[src/rtl/memory_responder.sv]
// memory_responder
//   Single-port, word-addressed data memory acting as the responder end of the
//   CPU memory bus. After reset it sweeps every location to CLEAR_VALUE (one
//   word per cycle) while holding busy high. Once ready, it serves CPU writes,
//   accepts preload words over a valid/ready port when the CPU is not writing,
//   and returns read data through a READ_LATENCY-deep pipeline.
//
// Ports
//   clk         clock
//   rst         synchronous active-high reset
//   mem_we      CPU write enable
//   mem_addr    CPU address (read every cycle, write when mem_we)
//   mem_data    CPU write data
//   mem_in      read data to CPU, READ_LATENCY edges after the address
//   busy        high while the clear sweep is running
//   load_valid  preload word offered
//   load_addr   preload address
//   load_data   preload word
//   load_ready  preload word accepted this cycle when high with load_valid
module memory_responder #(
  parameter int ADDR_WIDTH   = 6,
  parameter int DATA_WIDTH   = 16,
  parameter int READ_LATENCY = 2,
  parameter logic [DATA_WIDTH-1:0] CLEAR_VALUE = '0
) (
  input  logic                  clk,
  input  logic                  rst,
  input  logic                  mem_we,
  input  logic [ADDR_WIDTH-1:0] mem_addr,
  input  logic [DATA_WIDTH-1:0] mem_data,
  output logic [DATA_WIDTH-1:0] mem_in,
  output logic                  busy,
  input  logic                  load_valid,
  input  logic [ADDR_WIDTH-1:0] load_addr,
  input  logic [DATA_WIDTH-1:0] load_data,
  output logic                  load_ready
);

  localparam int DEPTH = 2 ** ADDR_WIDTH;
  localparam logic [ADDR_WIDTH-1:0] LAST_ADDR = '1;
  localparam logic [ADDR_WIDTH-1:0] ADDR_ONE  = {{(ADDR_WIDTH-1){1'b0}}, 1'b1};

  typedef enum logic {
    ST_CLEAR = 1'b0,
    ST_READY = 1'b1
  } state_t;

  state_t                  state_reg;
  logic [ADDR_WIDTH-1:0]   clr_cnt_reg;
  logic                    busy_reg;

  logic                    wr_en;
  logic [ADDR_WIDTH-1:0]   wr_addr;
  logic [DATA_WIDTH-1:0]   wr_data;

  logic [DATA_WIDTH-1:0]   ram [DEPTH];
  // pipe_reg[0] is the RAM output register; higher indices are plain delay stages.
  logic [DATA_WIDTH-1:0]   pipe_reg [READ_LATENCY];

  // Clear sequencer: walks the counter through every address once, then
  // drops busy on the edge that writes the last location.
  always_ff @(posedge clk) begin
    if (rst) begin
      state_reg   <= ST_CLEAR;
      clr_cnt_reg <= '0;
      busy_reg    <= 1'b1;
    end else if (state_reg == ST_CLEAR) begin
      clr_cnt_reg <= clr_cnt_reg + ADDR_ONE;
      if (clr_cnt_reg == LAST_ADDR) begin
        state_reg <= ST_READY;
        busy_reg  <= 1'b0;
      end
    end
  end

  assign busy = busy_reg;

  // The CPU write owns the single write port, so the loader is only
  // accepted in ready cycles without a CPU write.
  assign load_ready = (state_reg == ST_READY) & ~mem_we & ~rst;

  // Single write port shared by the clear sweep, CPU writes and preload.
  always_comb begin
    wr_en   = 1'b0;
    wr_addr = mem_addr;
    wr_data = mem_data;
    if (!rst) begin
      if (state_reg == ST_CLEAR) begin
        wr_en   = 1'b1;
        wr_addr = clr_cnt_reg;
        wr_data = CLEAR_VALUE;
      end else if (mem_we) begin
        wr_en   = 1'b1;
      end else if (load_valid && load_ready) begin
        wr_en   = 1'b1;
        wr_addr = load_addr;
        wr_data = load_data;
      end
    end
  end

  // Read-first RAM: a read that coincides with a write to the same address
  // returns the previous contents. The output register is forced to zero
  // during reset and clear so mem_in never shows stale data.
  always_ff @(posedge clk) begin
    if (wr_en) begin
      ram[wr_addr] <= wr_data;
    end
    if (rst || state_reg == ST_CLEAR) begin
      pipe_reg[0] <= '0;
    end else begin
      pipe_reg[0] <= ram[mem_addr];
    end
  end

  genvar gi;
  generate
    for (gi = 1; gi < READ_LATENCY; gi++) begin : g_stage
      always_ff @(posedge clk) begin
        if (rst) begin
          pipe_reg[gi] <= '0;
        end else begin
          pipe_reg[gi] <= pipe_reg[gi-1];
        end
      end
    end
  endgenerate

  assign mem_in = pipe_reg[READ_LATENCY-1];

endmodule

[config.mk]
export PLATFORM = ihp-sg13g2
export DESIGN_NAME = memory_responder
export DESIGN_NICKNAME = d
export VERILOG_FILES = /design/src/rtl/memory_responder.sv
export SDC_FILE = /design/constraint.sdc
export NUM_CORES = 1
export LEC_CHECK = 0
export ABC_AREA = 1
export BUFFER_PORTS_ARGS = -buffer_cell sg13g2_buf_4
export CORE_MARGIN = 22
export CORE_UTILIZATION = 62
export CTS_CLUSTER_DIAMETER = 60
export DETAILED_ROUTE_END_ITERATION = 8
export GPL_ROUTABILITY_DRIVEN = 0
export PLACE_DENSITY = 0.82
export SETUP_SLACK_MARGIN = 0.3
export SLEW_MARGIN = 15
export SYNTH_ARGS = -nofsm -noshare
export SYNTH_HDL_FRONTEND = slang
export SYNTH_SLANG_ARGS = --single-unit
[constraint.sdc]
create_clock -name clk -period 1.7 [get_ports clk]
set_input_delay 0.085 -clock clk [delete_from_list [all_inputs] [get_ports clk]]
set_output_delay 0.085 -clock clk [all_outputs]
set_load 0.02 [all_outputs]
After elaboration in Yosys (flattened, before gate mapping)
Memory sizes are Yosys's and may differ from the RTL's.
Index checks and enable logic that the tools add are counted.

word-level totals
  bits in registers = 8
  memories = 2
  bits in writable memories = 1056

memories
  memory    words  bits a word  rd ports  clocked after Yosys merged registers in  wr ports  RTL line  text
  ram       64     16           1         0                                        1         56        logic [DATA_WIDTH-1:0] ram [DEPTH];
  pipe_reg  2      16           2         0                                        2         58        logic [DATA_WIDTH-1:0] pipe_reg [READ_LATENCY];

cells by class
  eq/ne operators = 1
  bitwise operators = 7
  reductions and logical operators = 3
  add/subtract/negate cells = 1
  muxes and demuxes = 24

operator list
  kind                                                            count
  16-bit two-way mux                                              6
  6-bit two-way mux                                               4
  1-bit two-way mux                                               14
  6-bit by 1-bit adder with 6-bit output (second input constant)  1
  6-bit == test (second input constant)                           1
  1-bit inverter                                                  3
  1-bit AND                                                       2
  1-bit OR                                                        2
  2-bit AND reduction                                             1
  1-bit logical AND                                               1
  1-bit logical OR                                                1

Logic depth before layout (Yosys ltp)
Gate-level depths: netlist of the first run.

  depth after elaboration = 10
  mapped depth = 21
  depth with buffers taken out = 14

Worst setup path before layout of the first run
Ideal clock, no wire load.

  kind = register -> register
  start = reg state_reg
  end = mem ram[50][15]
  stages on the path, launching flop included = 19
  arrival time = 1.541 ns
  period minus slack after synthesis = 1.671 ns
  buffers on the path = 8
  setup slack = 0.029 ns
  path through = dfrbpq_1 buf_8 nand2_2 buf_8 nor2_2 nand2_2 nand2_2 buf_8 inv_8 buf_16 o21ai_1 buf_8 inv_8 nor2_2 buf_8 nand2_2 buf_8 buf_16 o21ai_1

between the ends
  cells in the longest elaborated chain, start to end = 9

RTL lines
  element                                  RTL line  text
  from (decl)                              48        state_t state_reg;
  from (signal assigned)                   64        state_reg <= ST_CLEAR;
  from (signal assigned)                   70        state_reg <= ST_READY;
  1-bit AND * (2 in a row)                 80        assign load_ready = (state_reg == ST_READY) & ~mem_we & ~rst;
  named net load_ready                     36        output logic load_ready
  1-bit logical AND *                      94        end else if (load_valid && load_ready) begin
  1-bit two-way mux                        94
  1-bit two-way mux                        92        end else if (mem_we) begin
  1-bit two-way mux                        88        if (state_reg == ST_CLEAR) begin
  1-bit two-way mux                        87        if (!rst) begin
  1-bit two-way mux                        106       if (wr_en) begin
  1-bit two-way mux (implied by the code)  107       ram[wr_addr] <= wr_data;
  to (decl)                                56

The timed path passes the listed nets; every way through them passes the cells marked *.

Final worst setup path of the first run
  start = reg state_reg
  end = mem ram[61][12]

between the ends
  cells in the longest elaborated chain, start to end = 9

RTL lines
  element                                  RTL line
  1-bit AND (2 in a row)                   80
  1-bit logical AND                        94
  1-bit two-way mux                        94
  1-bit two-way mux                        92
  1-bit two-way mux                        88
  1-bit two-way mux                        87
  1-bit two-way mux                        106
  1-bit two-way mux (implied by the code)  107

Several ways; a longest one is shown, not always the timed one.

==> out/metrics.yaml, run 1 <==
power_and_ir_drop:
  ir_worst_vdd_v: 0.0181
  p_leak_nw: 3110
  p_sw_mw: 14.4
  total_power_mw: 71.8
  clkPwrFrac_pct: 37.3
  power_density_mw_per_mm2: 545
  power_switching_share_pct: 20.0
  p_int_mw: 57.4
  seqPwrFrac_pct: 53.5
  p_comb_share_pct: 9.2
sta:
  holdWs_ns: 0.257
  rsz0062_at_grt: "yes"
  setup_slack_ns: -0.447
  tightest_slew_ns: 0.334
  finClkSkew_ns: 0.0244
  post-route-period-util_pct: 126
  drv_fanout: 1
  drv_slew: 0
  relSlewSlack_pct: 86.7
  setup_violations: 1024
  period_minus_slack_ns: 2.15
  fmax_mhz: 466
  hold_viol: 0
hold_path:
  min_path_type: "flop to flop"
  hold_depth: 1
finish:
  n_antenna_cell: 0
  final_core_util_pct: 83.1
  largest_register_ffs: 1024
  area_growth_pct: 32.9
  drive_above_1_share_pct: 20.6
  layoutNonFillerInstCount: 8292
  nets: 8307
route:
  drt-initial-drc-count: 7761
  drc: 0
  vias: 59869
  routed_wl_mm: 326
  post_drt_wl_per_cell_um: 39.3
  routed_via_density: 7.22
  firstDrtPassIters: 5
  final_antenna_net_count: 0
setup_path:
  worstPathRequired_ns: 1.96
  path_max_fanout: 6
  crit_path_end_kind: "flop"
  crit_top_cell: "nand2_2"
  crit_slowest_cell: "dfrbpq_2"
  start_kind: "flop"
  worstPathArrival_ns: 2.40
  r2r_cells: 16
  crit_path_cell_trace: "nand2_2 > nor2_2 > nand2_2 > nand2_2 > buf_1 > nand2_2 > o21ai_1 > nand2_2 > nor2_2 > buf_8 > buf_2 > buf_8 > nand2_2 > buf_1 > buf_1 > o21ai_1"
  max_stage_delay_ns: 0.21
  path_class: "flop to flop"
die:
  io_pins: 66
  fp-row-count: 105
  dieArea_mm2: 0.197
  n_tap_cell: 0
  die_width_um: 444
  die_h_um: 444
  core-area_mm2: 0.159
  start_util_pct: 62.5
yosys:
  synthCells: 6181
  yosysWarnings: 1
  synth-seq-cells: 1064
  ys_seq_area_share_pct: 52.6
  syn-mean-instance-area_um2: 16.0
  ys_types: 26
  netlist_area_mm2: 0.0991
cts:
  numCtsBuffers: 189
  cts_tree: "done"
  cts_sinks: 1064
  clock-root-buffer: "buf_16"
  htreeDepth: 5
  clk_latency_ns: 0.43
  cts.clk_slew.worst_paths_ns: 0.03
  clockBufferDepth: 4
flow_run:
  cap_viol_max_count: 0
placed_design:
  dpl.hpwl_mm: 169
  port_buffers: 65
  dp_cells: 7793
grt:
  grt_start_max_net_pins: 17
  first_global_vias: 49366
  grtUsageTotal_pct: 16.5
  antenna_found_initial: 1
  grt_overflow_total: 0
  grt_pass1_wl_mm: 381
outcome:
  outcome: "finished, violations left"
  violations: "max-fanout violations, negative setup slack"
power groups by stage:
stage | combinational (mW) | sequential (mW) | clock (mW)
3_3_place_gp | 4.94 | 38.3 | 0
6_report | 6.58 | 38.4 | 26.8
3_5_place_dp | 5.16 | 38.4 | 0
5_1_grt | 6.93 | 38.5 | 27.3
2_1_floorplan | 3.40 | 38.1 | 0
4_1_cts | 5.43 | 38.2 | 25.9
cell usage in the layout (no fill, tap or decap):
master         instances
nand2_1             1379
o21ai_1             1144
tiehi               1064
dfrbpq_1            1063
nand3_1              584
nand2_2              536
buf_1                480
buf_8                348
buf_16               343
buf_2                226
buf_4                222
nand2b_1             210
a21oi_1              206
inv_1                173
nor2_1               113
dlygate4sd3_1         39
nand3b_1              34
nor2b_1               29
and2_1                22
nor3_1                21
nor2_2                17
a22oi_1               16
inv_2                 10
inv_8                  4
a21o_1                 2
a21oi_2                2
inv_4                  2
nand2b_2               1
mux2_1                 1
dfrbpq_2               1
area by class of cell:
type,instances,area [um^2]
Clock buffer,210,9370
Clock inverter,14,96.2
Fill cell,4355,26700
Inverter,175,1010
Multi-Input combinational cell,4317,37600
Sequential cell,1064,52100
Tie cell,1064,7720
Timing Repair Buffer,1448,23800
cells in the mapped netlist, drive strengths merged:
master  number  area [um^2]
buf        624        10000
tiehi        1         7.26
a21oi      208         1890
nand2b     211         1910
nor2b       29          263
inv        175         1000
mux2         1         18.1
dfrbpq    1064        52100
nand3      584         5300
nand2     1915        14200
nand3b      34          432
a21o         2         25.4
nor2       130          994
o21ai     1144        10400
and2        22          200
a22oi       16          174
nor3        21          191
metal layers:
layer   wire length (um)  up-vias  GRT usage (%)
Metal5              2770        -          0.170
Metal4             66500      332           3.05
Metal3            118000     7346           23.4
Metal2            139000    27959           41.5
Metal1                 -    24232              -
path summary, 6_finish.rpt:
kind,start,endpoint,slack [ns]
min,pipe_reg[0][14]$_SDFF_PP0_,pipe_reg[1][14]$_SDFF_PP0_,0.26
max reg2reg,state_reg$_SDFF_PP0_,ram[61][12]$_DFFE_PP_,-0.45
max,state_reg$_SDFF_PP0_,ram[61][12]$_DFFE_PP_,-0.45
min reg2reg,pipe_reg[0][14]$_SDFF_PP0_,pipe_reg[1][14]$_SDFF_PP0_,0.26
metrics by stage:
step / setup WS (ns) / setup TNS (ns) / instance area (um^2)
5_1_grt: -0.475 / -282.07 / 132000
3_5_place_dp: -0.181 / -27.09 / 114000
4_1_cts: -0.0634 / -5.45 / 127000
6_report: -0.447 / -211.34 / 132000
3_3_place_gp: -0.151 / -16.63 / 114000
2_1_floorplan: 0.0418 / 0 / 110000
critical path: cells and delay by family (launching register included):
family / cells / cell delay (ns)
AOI/OAI and AO/OA: 2 / 0.29
buffers and inverters: 6 / 0.66
DFF: 1 / 0.21
and+or+nand+nor: 8 / 0.81
repair_timing:
item / in CTS / in global routing
pin swaps: 83 / 145
setup buffers: 117 / 119
gates cloned: 0 / 0
endpoints found under the hold margin: 20 / 158
resized for setup: 217 / 358
endpoints found under the setup margin: 1024 / 1031
hold buffers: 8 / 31
cells by family (layout without fill, tap and decap cells):
logic type	after synthesis	after routing	synth area share, %
muxes	1	1	0.0183
DFF	1064	1064	52.6
other	1	1064	0.00732
AOI/OAI and AO/OA	1370	1370	12.6
and+or+nand+nor	2946	2946	23.7
buffers and inverters	799	1847	11.1
No activity file was read; power rests on OpenSTA's default activity.
==> run 2, diff against run 1 <==
--- a/config.mk
+++ b/config.mk
@@ -13,7 +13,7 @@
 export DETAILED_ROUTE_END_ITERATION = 8
 export GPL_ROUTABILITY_DRIVEN = 0
 export PLACE_DENSITY = 0.82
-export SETUP_SLACK_MARGIN = 0.3
+export SETUP_SLACK_MARGIN = 0.05
 export SLEW_MARGIN = 15
 export SYNTH_ARGS = -nofsm -noshare
 export SYNTH_HDL_FRONTEND = slang
==> run 2 against run 1 <==
Net effect:
- critical path type unchanged
- critical path depth fell by 2
- the run still ends with max-fanout violations, negative setup slack unresolved
- clock skew fell by 0.014 ns
- first-iteration DRC count fell by 25%
- core utilization fell by 3.6 points
- final cell count fell by 1.3%
- sequential power barely moved
- non-clock buffer count fell by 125
- count of clock-buffer cells in the layout rose by 6
- global-route usage fell by 1.2 points
==> out/metrics.yaml, run 2 (synthesis gave the netlist of run 1 again) <==
sta:
  setup_violations: 794  # was 1024
  setup_slack_ns: -0.205  # was -0.447 ns
  tightest_slew_ns: 0.323  # was 0.334 ns
  setup_tns_ns: -34.41  # was -211.34 ns
  rsz0062_at_grt: "yes"  # unchanged
  holdWs_ns: 0.0935  # was 0.257 ns
  drv_fanout: 1  # unchanged
  hold_viol: 0  # unchanged
  drv_slew: 0  # unchanged
  relSlewSlack_pct: 87.1  # was 86.7%
  post-route-period-util_pct: 112  # was 126%
  fmax_mhz: 525  # was 466 MHz
  period_minus_slack_ns: 1.90  # was 2.15 ns
  finClkSkew_ns: 0.0105  # was 0.0244 ns
cts:
  cts.clk_slew.worst_paths_ns: 0.03  # about the same
  htreeDepth: 5  # unchanged
  clockBufferDepth: 4  # unchanged
  numCtsBuffers: 191  # was 189
  cts_tree: "done"  # unchanged
  clk_latency_ns: 0.42  # was 0.43 ns
  cts_sinks: 1064  # unchanged
  clock-root-buffer: "buf_16"  # unchanged
setup_path:
  crit_path_end_kind: "flop"  # unchanged
  worstPathArrival_ns: 2.13  # was 2.40 ns
  crit_path_cell_trace: "buf_1 > inv_2 > nand2_2 > nand2_2 > buf_8 > buf_2 > nand2b_2 > nand3_1 > buf_2 > nor2_2 > buf_8 > nand2_2 > buf_8 > o21ai_1"  # was nand2_2 > nor2_2 > nand2_2 > nand2_2 > buf_1 > nand2_2 > o21ai_1 > nand2_2 > nor2_2 > buf_8 > buf_2 > buf_8 > nand2_2 > buf_1 > buf_1 > o21ai_1
  worstPathRequired_ns: 1.92  # was 1.96 ns
  path_class: "flop to flop"  # unchanged
  start_kind: "flop"  # unchanged
  max_stage_delay_ns: 0.23  # was 0.21 ns
  crit_slowest_cell: "o21ai_1"  # was dfrbpq_2
  path_max_fanout: 8  # was 6
grt:
  grt_start_max_net_pins: 17  # unchanged
  grtUsageTotal_pct: 15.3  # was 16.5%
  first_global_vias: 47480  # was 49366
  grt_overflow_total: 0  # unchanged
  grt_pass1_wl_mm: 355  # was 381 mm
  antenna_found_initial: 0  # was 1
die:
  core-area_mm2: 0.159  # unchanged
  die_width_um: 444  # unchanged
  n_tap_cell: 0  # unchanged
  start_util_pct: 62.5  # unchanged
  fp-row-count: 105  # unchanged
  io_pins: 66  # unchanged
  die_h_um: 444  # unchanged
  dieArea_mm2: 0.197  # unchanged
power_and_ir_drop:
  p_comb_share_pct: 8.2  # was 9.2%
  seqPwrFrac_pct: 53.9  # was 53.5%
  power_density_mw_per_mm2: 562  # was 545 mW/mm^2
  ir_worst_vdd_v: 0.0134  # was 0.0181 V
  p_leak_nw: 3250  # was 3110 nW
  p_sw_mw: 13.3  # was 14.4 mW
  clkPwrFrac_pct: 37.9  # was 37.3%
  power_switching_share_pct: 18.8  # was 20.0%
  p_int_mw: 57.5  # was 57.4 mW
route:
  firstDrtPassIters: 5  # unchanged
  final_antenna_net_count: 0  # unchanged
  post_drt_wl_per_cell_um: 33.4  # was 39.3 um
  drt-initial-drc-count: 5786  # was 7761
  vias: 54255  # was 59869
  routed_wl_mm: 274  # was 326 mm
  routed_via_density: 6.63  # was 7.22
  drc: 0  # unchanged
finish:
  multi_input_comb_area_mm2: 0.0362  # was 0.0376 mm^2
  final_core_util_pct: 79.5  # was 83.1%
  n_antenna_cell: 0  # unchanged
  nFillCells: 5223  # was 4355
  ff_latch_area_mm2: 0.0521  # unchanged
  final_common_cell: "nand2_1"  # unchanged
  final_cell_mix: "nand2_1 (1777), o21ai_1 (1144), tiehi (1064), dfrbpq_1 (1063), nand3_1 (584)"  # was nand2_1 (1379), o21ai_1 (1144), tiehi (1064), dfrbpq_1 (1063), nand3_1 (584)
  nets: 8184  # was 8307
  drive_above_1_share_pct: 15.0  # was 20.6%
  largest_register_ffs: 1024  # unchanged
  area_growth_pct: 27.1  # was 32.9%
outcome:
  violations: "max-fanout violations, negative setup slack"  # unchanged
  outcome: "finished, violations left"  # unchanged
flow_run:
  cap_viol_max_count: 0  # unchanged
hold_path:
  min_path_type: "input pin to flop"  # was flop to flop
placed_design:
  port_buffers: 65  # unchanged
  dpl.hpwl_mm: 166  # was 169 mm
## run 2: cell count changes in the layout (fill, tap and decap cells not counted), moves of 7 or more
cell and change:
inv_2 +7, buf_2 -32, buf_8 -28, nand2_2 -398
buf_16 -80, dlygate4sd3_1 -33, buf_4 +44, buf_1 +10
inv_1 +9, nand2_1 +398
## run 2: layout make-up
type | count | share of cell area [%]
sequential | 1064 | 41.4
multi-input combinational | 4317 | 28.7
timing repair buffer | 1323 | 15.2
clock buffer | 216 | 7.59
tie | 1064 | 6.13
inverter | 175 | 0.799
clock inverter | 28 | 0.137
## run 2: worst max-delay path, delay by kind of cell, from the launching register on
| kind | cells | cell delay (ns) |
|---|---|---|
| flops | 1 | 0.20 |
| buf+inv | 7 | 0.75 |
| simple gates | 6 | 0.53 |
| compound gates | 1 | 0.23 |
## run 2: final timing paths
kind                                                 from                   endpoint  slack (ns)  depth (start not counted)
worst max-delay path                 state_reg$_SDFF_PP0_       ram[17][3]$_DFFE_PP_       -0.20                         14
worst min-delay path                          mem_data[6]       ram[25][6]$_DFFE_PP_        0.09                          4
worst max register to register       state_reg$_SDFF_PP0_       ram[17][3]$_DFFE_PP_       -0.20                         14
worst min register to register  pipe_reg[0][4]$_SDFF_PP0_  pipe_reg[1][4]$_SDFF_PP0_        0.26                          1
## run 2: timing repair
| item | CTS | global route |
|---|---|---|
| resized for setup | 47 | 416 |
| endpoints found under the setup margin | 1018 | 1006 |
| hold endpoints to repair | 11 | 0 |
| gates cloned | 0 | 0 |
| pin swaps | 34 | 123 |
| setup buffers | 67 | 110 |
| hold buffers | 6 | 0 |
## run 2: per-stage QoR
| step | worst slack (ns) | instances | instance area, um^2 | total power [mW] |
|---|---|---|---|---|
| 2_1_floorplan | 0.0417 | 7244 | 107000 | 41.2 |
| 5_1_grt | -0.251 | 8187 | 126000 | 72.1 |
| 3_3_place_gp | -0.228 | 7761 | 111000 | 43.0 |
| 6_report | -0.205 | 8187 | 126000 | 70.8 |
| 4_1_cts | 0.0318 | 8079 | 122000 | 69.6 |
| 3_5_place_dp | -0.271 | 7762 | 111000 | 43.3 |
## run 2: layer usage
layer   wire length, um  global-route usage, %  up-vias
Metal5             1580                      0        -
Metal3           105000                   22.6     4843
Metal4            41600                   1.96      167
Metal2           125000                   38.4    25220
Metal1                -                      -    24025
## run 2: power by group through the flow
stage               clock (mW)  sequential (mW)  combinational [mW]
global route              27.5             38.3                6.26
finish                    26.8             38.2                5.80
global placement             0             38.2                4.76
floorplan                    0             38.0                3.24
detailed placement           0             38.3                4.97
CTS                       26.3             38.1                5.18
==> run 3, diff against run 2 <==
--- a/config.mk
+++ b/config.mk
@@ -8,11 +8,12 @@
 export ABC_AREA = 1
 export BUFFER_PORTS_ARGS = -buffer_cell sg13g2_buf_4
 export CORE_MARGIN = 22
-export CORE_UTILIZATION = 62
+export CORE_UTILIZATION = 63
+export CTS_BUF_LIST = sg13g2_buf_8
 export CTS_CLUSTER_DIAMETER = 60
 export DETAILED_ROUTE_END_ITERATION = 8
 export GPL_ROUTABILITY_DRIVEN = 0
-export PLACE_DENSITY = 0.82
+export PLACE_DENSITY = 0.83
 export SETUP_SLACK_MARGIN = 0.05
 export SLEW_MARGIN = 15
 export SYNTH_ARGS = -nofsm -noshare
==> run 3 against run 2 <==
Net effect:
- the run still ends with max-fanout violations, negative setup slack unresolved
- die area shrank 1.4%
- clock skew up 0.012 ns
- register-to-register slack hardly changed
- count of clock-buffer cells in the layout fell by 6
- maximum frequency up 0.65%
- critical path type unchanged
- largest power group unchanged
==> out/metrics.yaml, run 3 (synthesis gave the netlist of run 1 again) <==
outcome:
  outcome: "finished, violations left"  # unchanged
  violations: "max-fanout violations, negative setup slack"  # unchanged
cts:
  cts_tree: "done"  # unchanged
  htreeDepth: 5  # unchanged
  cts.clk_slew.worst_paths_ns: 0.03  # about the same
  clk_latency_ns: 0.47  # was 0.42 ns
  cts_sinks: 1064  # unchanged
  clockBufferDepth: 4  # unchanged
  numCtsBuffers: 191  # unchanged
  clock-root-buffer: "buf_8"  # was buf_16
route:
  post_drt_wl_per_cell_um: 32.4  # was 33.4 um
  routed_wl_mm: 265  # was 274 mm
  final_antenna_net_count: 0  # unchanged
  firstDrtPassIters: 5  # unchanged
  route.metal3.wl_mm: 104  # was 105 mm
  wl_metal4_mm: 37.5  # was 41.6 mm
  drt-initial-drc-count: 5739  # was 5786
  routed_via_density: 6.52  # was 6.63
  vias: 53229  # was 54255
  drc: 0  # unchanged
  wl_metal2_mm: 121  # was 125 mm
power_and_ir_drop:
  ir_worst_vdd_v: 0.0222  # was 0.0134 V
  total_power_mw: 60.1  # was 70.8 mW
  p_leak_nw: 3120  # was 3250 nW
  power_density_mw_per_mm2: 486  # was 562 mW/mm^2
sta:
  period_minus_slack_ns: 1.89  # was 1.90 ns
  drv_slew: 0  # unchanged
  rsz0062_at_grt: "yes"  # unchanged
  fmax_mhz: 528  # was 525 MHz
  post-route-period-util_pct: 111  # was 112%
  finClkSkew_ns: 0.0220  # was 0.0105 ns
  setup_slack_ns: -0.192  # was -0.205 ns
  hold_viol: 0  # unchanged
  setup_violations: 865  # was 794
  relSlewSlack_pct: 87.8  # was 87.1%
  drv_fanout: 2  # was 1
  tightest_slew_ns: 0.305  # was 0.323 ns
finish:
  stdcell_area_mm2: 0.124  # was 0.126 mm^2
  multi_input_comb_area_mm2: 0.0363  # was 0.0362 mm^2
  nets: 8159  # was 8184
  drive_above_1_share_pct: 16.1  # was 15.0%
  ff_latch_area_mm2: 0.0521  # unchanged
  area_growth_pct: 24.8  # was 27.1%
  final_common_cell: "nand2_1"  # unchanged
  final_cell_mix: "nand2_1 (1748), o21ai_1 (1144), tiehi (1064), dfrbpq_1 (1063), nand3_1 (584)"  # was nand2_1 (1777), o21ai_1 (1144), tiehi (1064), dfrbpq_1 (1063), nand3_1 (584)
  largest_register_ffs: 1024  # unchanged
  nFillCells: 5304  # was 5223
grt:
  grt_pass1_wl_mm: 340  # was 355 mm
  grt_start_max_net_pins: 17  # unchanged
  antenna_found_initial: 1  # was 0
  grt_overflow_total: 0  # unchanged
  first_global_vias: 46513  # was 47480
  grtUsageTotal_pct: 14.7  # was 15.3%
flow_run:
  cap_viol_max_count: 0  # unchanged
setup_path:
  cpLargestDelayFamily: "simple AND/OR/NAND/NOR gates"  # was buffers and inverters
  crit_slowest_cell: "dfrbpq_2"  # was o21ai_1
  critical_path_buf_inv_count: 5  # was 7
  crit_cells: 15  # was 14
  path_class: "flop to flop"  # unchanged
  worstPathRequired_ns: 2.01  # was 1.92 ns
  crit_path_cell_trace: "nand2_2 > nor2_2 > nand2_2 > nand2_2 > buf_1 > nand2_2 > o21ai_1 > buf_2 > nand2_2 > nor2_2 > buf_16 > nand2_2 > buf_8 > buf_16 > o21ai_1"  # was buf_1 > inv_2 > nand2_2 > nand2_2 > buf_8 > buf_2 > nand2b_2 > nand3_1 > buf_2 > nor2_2 > buf_8 > nand2_2 > buf_8 > o21ai_1
  crit_path_end_kind: "flop"  # unchanged
  path_max_fanout: 8  # unchanged
  worstPathArrival_ns: 2.21  # was 2.13 ns
  crit_top_cell: "nand2_2"
  r2r_cells: 15  # was 14
  start_kind: "flop"  # unchanged
  max_stage_delay_ns: 0.21  # was 0.23 ns
die:
  io_pins: 66  # unchanged
  die_h_um: 441  # was 444 um
  core-area_mm2: 0.156  # was 0.159 mm^2
  die_width_um: 441  # was 444 um
  start_util_pct: 63.6  # was 62.5%
  n_tap_cell: 0  # unchanged
  dieArea_mm2: 0.194  # was 0.197 mm^2
  fp-row-count: 104  # was 105
placed_design:
  place_area_mm2: 0.111  # about the same
  port_buffers: 65  # unchanged
  dpl.hpwl_mm: 169  # was 166 mm
  pre_cts_slack_ns: -0.384  # was -0.271 ns
hold_path:
  hold_depth: 4  # unchanged
  min_path_type: "input pin to flop"  # unchanged
==> run 3: changes by cell type in the layout (fill, tap and decap cells not counted), moves of 22 or more <==
cell / delta
nand2_2: +29
buf_16: -151
buf_4: -22
nand2_1: -29
buf_8: +227
buf_1: -91
==> run 3: metrics by stage <==
stage	TNS [ns]	cells	utilization, %	hold slack [ns]
3_5_place_dp	-43.02	7786	71.4	0.250
2_1_floorplan	0	7244	-	0.209
5_1_grt	-115.71	8155	79.4	0.0104
3_3_place_gp	-8.43	7777	71.3	0.248
6_report	-44.22	8159	79.4	0.0772
4_1_cts	0	8089	75.3	0.00152
==> run 3: worst paths after layout <==
check,endpoint,slack (ns),start
hold / removal,ram[25][1]$_DFFE_PP_,0.08,load_data[1]
setup / recovery,ram[19][15]$_DFFE_PP_,-0.19,state_reg$_SDFF_PP0_
hold reg to reg,pipe_reg[1][6]$_SDFF_PP0_,0.26,pipe_reg[0][6]$_SDFF_PP0_
setup reg to reg,ram[19][15]$_DFFE_PP_,-0.19,state_reg$_SDFF_PP0_
==> run 3: worst reg2reg max path, stage by stage, from the launching register on <==
cell      delay [ns]
dfrbpq_2        0.21
nand2_2         0.08
nor2_2          0.09
nand2_2         0.08
nand2_2         0.12
buf_1           0.12
nand2_2         0.06
o21ai_1         0.08
buf_2           0.15
nand2_2         0.07
nor2_2          0.11
buf_16          0.12
nand2_2         0.13
buf_8           0.13
buf_16          0.08
o21ai_1         0.13
==> run 3: power breakdown <==
group,switching [mW],total [mW],internal (mW)
combinational,3.50,5.74,2.23
sequential,0.966,38.1,37.1
clock,7.08,16.3,9.19
total,11.5,60.1,48.6
==> run 3: layout make-up <==
cell class,instances,share of cell area [%]
clock inverter,27,0.163
multi-input combinational,4317,29.3
sequential,1064,42.1
clock buffer,210,4.00
inverter,175,0.821
timing repair buffer,1298,17.3
tie,1064,6.24
antenna,4,0.0176
==> run 3: per-layer routing <==
layer   up-vias  part of all wire [%]  GRT usage, %
Metal1    23957                     -             -
Metal2    24590                    46          36.2
Metal3     4518                    39          22.7
Metal4      164                    14          1.56
Metal5        -                  0.63        0.0382
==> run 3: what timing repair did <==
item                       in CTS  in global routing
hold buffers                    7                  1
pin swaps                      37                158
hold endpoints to repair       14                  2
setup endpoints to repair    1022               1026
setup buffers                  60                 73
gates resized for setup        36                543
